==> src/rtl/dff_univ_pkg.sv <==
// Shared mode encodings for the universal register and its next-state logic.
// Optional synchronous clear is enabled with `define DFF_UNIV_REG_SCLR_EN.
package dff_univ_pkg;

  localparam int MODE_BITS = 3;

  localparam logic [MODE_BITS-1:0] ENC_HOLD = 3'b000;
  localparam logic [MODE_BITS-1:0] ENC_LOAD = 3'b001;
  localparam logic [MODE_BITS-1:0] ENC_SHL  = 3'b010;
  localparam logic [MODE_BITS-1:0] ENC_SHR  = 3'b011;
  localparam logic [MODE_BITS-1:0] ENC_ROL  = 3'b100;
  localparam logic [MODE_BITS-1:0] ENC_ROR  = 3'b101;
  localparam logic [MODE_BITS-1:0] ENC_INC  = 3'b110;
  localparam logic [MODE_BITS-1:0] ENC_DEC  = 3'b111;

  typedef enum logic [MODE_BITS-1:0] {
    MODE_HOLD = ENC_HOLD,
    MODE_LOAD = ENC_LOAD,
    MODE_SHL  = ENC_SHL,
    MODE_SHR  = ENC_SHR,
    MODE_ROL  = ENC_ROL,
    MODE_ROR  = ENC_ROR,
    MODE_INC  = ENC_INC,
    MODE_DEC  = ENC_DEC
  } mode_e;

endpackage

==> src/rtl/dff_univ_next.sv <==
// Combinational next-state and terminal-count logic for dff_univ_reg.
// Unaffected by DFF_UNIV_REG_SCLR_EN; the clear override lives in the top.
module dff_univ_next
  import dff_univ_pkg::*;
#(
  parameter int WIDTH = 8
) (
  input  logic [WIDTH-1:0] q,
  input  mode_e            mode,
  input  logic [WIDTH-1:0] d,
  input  logic             sil,
  input  logic             sir,
  output logic [WIDTH-1:0] q_next,
  output logic             tc
);

  always_comb begin
    q_next = q;
    tc     = 1'b0;
    case (mode)
      MODE_HOLD: q_next = q;
      MODE_LOAD: q_next = d;
      MODE_SHL:  q_next = {q[WIDTH-2:0], sir};
      MODE_SHR:  q_next = {sil, q[WIDTH-1:1]};
      MODE_ROL:  q_next = {q[WIDTH-2:0], q[WIDTH-1]};
      MODE_ROR:  q_next = {q[0], q[WIDTH-1:1]};
      // tc flags the wrap so a cascaded stage can use tc&cp as its enable
      MODE_INC: begin
        q_next = q + WIDTH'(1);
        tc     = &q;
      end
      MODE_DEC: begin
        q_next = q - WIDTH'(1);
        tc     = ~|q;
      end
      default:   q_next = q;
    endcase
  end

endmodule

==> src/rtl/dff_univ_reg.sv <==
// WIDTH-bit universal register (hold/load/shift/rotate/count) with async reset.
// Define DFF_UNIV_REG_SCLR_EN to add the synchronous clear input sclr.
module dff_univ_reg
  import dff_univ_pkg::*;
#(
  parameter int               WIDTH   = 8,
  parameter logic [WIDTH-1:0] RST_VAL = '0
) (
  input  logic             clk,
  input  logic             r,
  input  logic             cp,
  input  logic [2:0]       mode,
  input  logic [WIDTH-1:0] d,
  input  logic             sir,
  input  logic             sil,
`ifdef DFF_UNIV_REG_SCLR_EN
  input  logic             sclr,
`endif
  output logic [WIDTH-1:0] q,
  output logic [WIDTH-1:0] qn,
  output logic             sol,
  output logic             sor,
  output logic             tc
);

  logic [WIDTH-1:0] q_q;
  logic [WIDTH-1:0] q_d;
  logic [WIDTH-1:0] q_nxt;
  logic             tc_raw;
  mode_e            mode_s;

  assign mode_s = mode_e'(mode);

  dff_univ_next #(
    .WIDTH (WIDTH)
  ) u_next (
    .q      (q_q),
    .mode   (mode_s),
    .d      (d),
    .sil    (sil),
    .sir    (sir),
    .q_next (q_nxt),
    .tc     (tc_raw)
  );

  always_comb begin
    q_d = q_q;
`ifdef DFF_UNIV_REG_SCLR_EN
    if (cp) q_d = sclr ? RST_VAL : q_nxt;
`else
    if (cp) q_d = q_nxt;
`endif
  end

  always_ff @(posedge clk or posedge r) begin
    if (r) q_q <= RST_VAL;
    else   q_q <= q_d;
  end

  assign q   = q_q;
  assign qn  = ~q_q;
  assign sol = q_q[WIDTH-1];
  assign sor = q_q[0];
`ifdef DFF_UNIV_REG_SCLR_EN
  assign tc  = tc_raw & ~sclr;
`else
  assign tc  = tc_raw;
`endif

endmodule
==> config.mk <==
export PLATFORM = asap7
export DESIGN_NAME = dff_univ_reg
export DESIGN_NICKNAME = d
export VERILOG_FILES = /design/src/rtl/dff_univ_pkg.sv /design/src/rtl/dff_univ_next.sv /design/src/rtl/dff_univ_reg.sv
export SDC_FILE = /design/constraint.sdc
export NUM_CORES = 1
export LEC_CHECK = 0
export ABC_AREA = 0
export BUFFER_PORTS_ARGS = -buffer_cell BUFx2_ASAP7_75t_R
export CAP_MARGIN = 10
export CORE_UTILIZATION = 30
export CORNER = TC
export CTS_CLUSTER_SIZE = 16
export DETAILED_ROUTE_END_ITERATION = 10
export GPL_ROUTABILITY_DRIVEN = 0
export GPL_TIMING_DRIVEN = 1
export HOLD_SLACK_MARGIN = 5.0
export SLEW_MARGIN = 20
export SYNTH_ARGS = -nofsm -noshare
export SYNTH_HDL_FRONTEND = slang
export SYNTH_SLANG_ARGS = --single-unit
==> constraint.sdc <==
# times in ps, capacitances in fF
create_clock -name clk -period 380 [get_ports clk]
set_input_delay 57 -clock clk [delete_from_list [all_inputs] [get_ports clk]]
set_output_delay 57 -clock clk [all_outputs]
set_load 2 [all_outputs]
==> summary.md <==
| Metric | Value |
|---|---|
| Drt wl/cell | `approximately 1.7 um` |
| Setup TNS Final | `0 ps` |
| DIE AREA | `89.7 um2` |
| Yosys cell types | `33` |
| CTS Hold Buffers Added | `0` |
| Leakage | `14.0 nW` |
| Crit-path cells | `NOR2x1, AND4x1, AO32x1, BUFx2` |
| Slew HR | `66.7%` |
| Antenna viol nets, final | `0` |
| Flop pwr share | `between 30% and 40%` |
| Worst EP arrival | `257 ps` |
| Via Count | `approximately 1500` |
| Longest Clk Path Bufs | `2` |
| Reg-to-Reg Start | `q[0]` |
| Int Power | `approximately 85 uW` |
| Share of the clock period used by the worst path after layout | `~83%` |
| Sequential fraction of the synthesis area | `a little under a fifth` |
| Endpoints failing hold | `0` |
| Crit path largest cell delay | `~97 ps` |
| CP max stage cell | `DFFASRHQNx1` |
| Initial drt markers | `32` |
| Crit path max fanout | `11` |
| H-tree levels | `1` |
| Final Power | `~160 uW` |
| Drt via density | `about 6.3` |
| Critical Path End | `tc` |
| Mapped cell area | `16.8 um2` |
| Post-CTS sizing | `0` |
| ANT cells | `0` |
| Switch Pwr | `approximately 73 uW` |
| Worst Skew | `approximately 1.8 ps` |
| Status | `finished clean` |
| Drt first pass iters | `4` |
| Post-Place Worst Slack | `around 45 ps` |
| Port-buffer cells | `34` |
| Fmax | `3.18 GHz` |
| Combinational share of power | `56.7%` |
| Sw frac | `between 40% and 50%` |
| Reg2reg setup slack | `87 ps` |
| Core ar. | `around 54 um2` |
| Root Buffer | `BUFx2` |
| Reg-to-Reg End | `q[4]` |
| Clock slew at reported path FFs | `16 ps` |
| Final Setup Violations | `0` |
| Io pins | `35` |
| Max-slew violation count | `0` |
| Path depth of the worst reg2reg path | `6` |
| Fraction of layout cells with a size suffix above 1 | `a little over two fifths` |
| Total wire length | `387 um` |
| CP Launch Point | `q[3]` |
| First-pass GRT wire length | `604 um` |
| CTS buffer count | `3` |
| Worst Setup Start Kind | `flip-flop` |
| Num rows | `27` |
| Clock share of power | `10.6%` |
| Width of the die | `~9.5 um` |
| Actual slew at the worst max-slew pin | `107 ps` |
| CTS tree | `done` |
| Area grow syn2layout | `19.1%` |
| Nets | `198` |
| Setup bufs post-CTS | `0` |
| Cells after synthesis | `about 150` |
| CP Capture Type | `output port` |
| Setup CP Type | `flip-flop to output port` |
| RSZ-0062 raised after global routing | `no` |
| Max FFs per register | `8` |
| PnR worst setup slack | `65.6 ps` |
| Max Cap Viol | `0` |
| Worst min-delay path class | `input port to async pin` |
| Final Core Density | `37.0%` |
| Flops & latches, synth | `8` |
| Global Route Usage Sum | `5.35%` |
| VDD IR-drop max | `just over 1 mV` |
| Clock Latency Late Sink | `around 38 ps` |
| Final Critical Period | `around 310 ps` |
| Die H | `approximately 9.5 um` |
| Post-DP HPWL | `roughly 300 um` |
| Gr ovfl total | `0` |
| Req. time, crit path | `approximately 320 ps` |
| DRC Markers | `0` |
| Largest net degree at the start of global routing | `24` |
| Synth Warn # | `1` |
| Pwr per Cell Area | `around 7900 nW/um2` |
| Initial Util | `31.1%` |
| Syn_area_per_cell | `0.112 um2` |
| Clk sinks | `8` |
| Vias in the first global route | `1310` |
cells by family after synthesis:
logic type,count (synthesis),share of synthesized area [%]
adder cells (fa/ha/maj),2,2.00
AND/OR/NAND/NOR,46,25.2
AO/OA/AOI/OAI,54,37.6
flip-flops,8,18.1
XOR/XNOR,2,2.00
buffers and inverters,36,14.8
other,1,0.261
worst max-delay path: cells and delay by family, from the launching register on:
| family | cells | cell delay (ps) |
|---|---|---|
| AOI/OAI and AO/OA | 1 | 30 |
| buffers and inverters | 1 | 22 |
| DFF | 1 | 97 |
| and+or+nand+nor | 2 | 68 |
cell usage after synthesis:
master       number  area share (%)
INVx1            19             5.0
OA21x2           14             8.5
AO21x1           13             6.8
NAND2x1          12             6.3
BUFx2             8             3.5
DFFASRHQNx1       8              18
OAI21x1           7             4.9
OR3x1             7             3.7
AND2x2            6             3.1
OA211x2           6             4.2
AND4x1            5             3.0
AOI22x1           5             4.4
BUFx6f            4             3.5
NOR2x1            4             2.1
OR2x2             4             2.1
AND3x1            3             1.6
BUFx3             3             1.6
OR4x1             3             1.8
AO31x2            2             2.8
AOI21x1           2             1.4
OA22x2            2             1.7
AND2x4            1            0.87
AO32x1            1            0.70
AOI221x1          1             1.2
BUFx4             1            0.61
BUFx4f            1            0.70
FAx1              1             1.2
MAJx2             1            0.78
OA222x2           1             1.0
OR5x1             1            0.70
TIEHIx1           1            0.26
XNOR2x1           1             1.0
XNOR2x2           1            0.96
final cells by class:
cell class	count	area, um2
clock buffer	3	0.219
fill	300	34.0
inverter	19	0.831
multi-input combinational	104	11.2
sequential	8	3.03
tap	54	1.57
tie	8	0.350
timing repair buffer	37	2.74
worst min-delay path by stage:
| stage | slack, ps | from | end | depth (start not counted) |
|---|---|---|---|---|
| 4_1_cts | 32 | r | q[4] | 2 |
| 6_report | 32 | r | q[3] | 2 |
| 3_5_place_dp | 76 | r | q[3] | 2 |
| 3_3_place_gp | 75 | r | q[3] | 2 |
| 5_1_grt | 33 | r | q[4] | 2 |
| 2_1_floorplan | 53 | r | q[0] | 1 |
through the flow:
stage	cells	hold WS, ps	cell area [um2]
CTS	233	32.1	19.9
global placement	230	75.4	19.7
global route	233	32.8	19.9
floorplan	156	52.6	17.1
detailed placement	230	75.6	19.7
finish	233	32.0	19.9
cell usage in the layout, fill, tap and decap left out:
| master | count |
|---|---|
| OA211x2 | 6 |
| TIEHIx1 | 8 |
| AOI221x1 | 1 |
| AND3x1 | 3 |
| DFFASRHQNx1 | 8 |
| OR4x1 | 3 |
| AOI21x1 | 2 |
| AO32x1 | 1 |
| AO21x1 | 13 |
| OR5x1 | 1 |
| OA22x2 | 2 |
| INVx1 | 19 |
| OR2x2 | 4 |
| OAI21x1 | 7 |
| AOI22x1 | 5 |
| AND4x1 | 5 |
| NOR2x1 | 4 |
| BUFx2 | 37 |
| OA222x2 | 1 |
| FAx1 | 1 |
| XNOR2x2 | 1 |
| AO31x2 | 2 |
| OA21x2 | 14 |
| AND2x2 | 6 |
| AND2x4 | 1 |
| XNOR2x1 | 1 |
| MAJx2 | 1 |
| NAND2x1 | 12 |
| OR3x1 | 7 |
| BUFx3 | 3 |
metal layers:
metal  up-vias  global-route usage (%)  routed length, um
M1         566                       -                  -
M2         772                    12.7                155
M3         111                    9.24                170
M4          19                    1.94                 43
M5           0                    2.46                 17
M6           0                       0                  0
M7           -                       0                  0
power groups by stage:
stage               Clock (mW)  Sequential, mW  Combinational (mW)
finish                  0.0167          0.0519              0.0897
global route            0.0185          0.0530              0.0940
CTS                     0.0171          0.0519              0.0903
detailed placement           0          0.0524              0.0901
global placement             0          0.0524              0.0901
floorplan                    0          0.0398              0.0865
No activity file was read; power rests on OpenSTA's default activity.
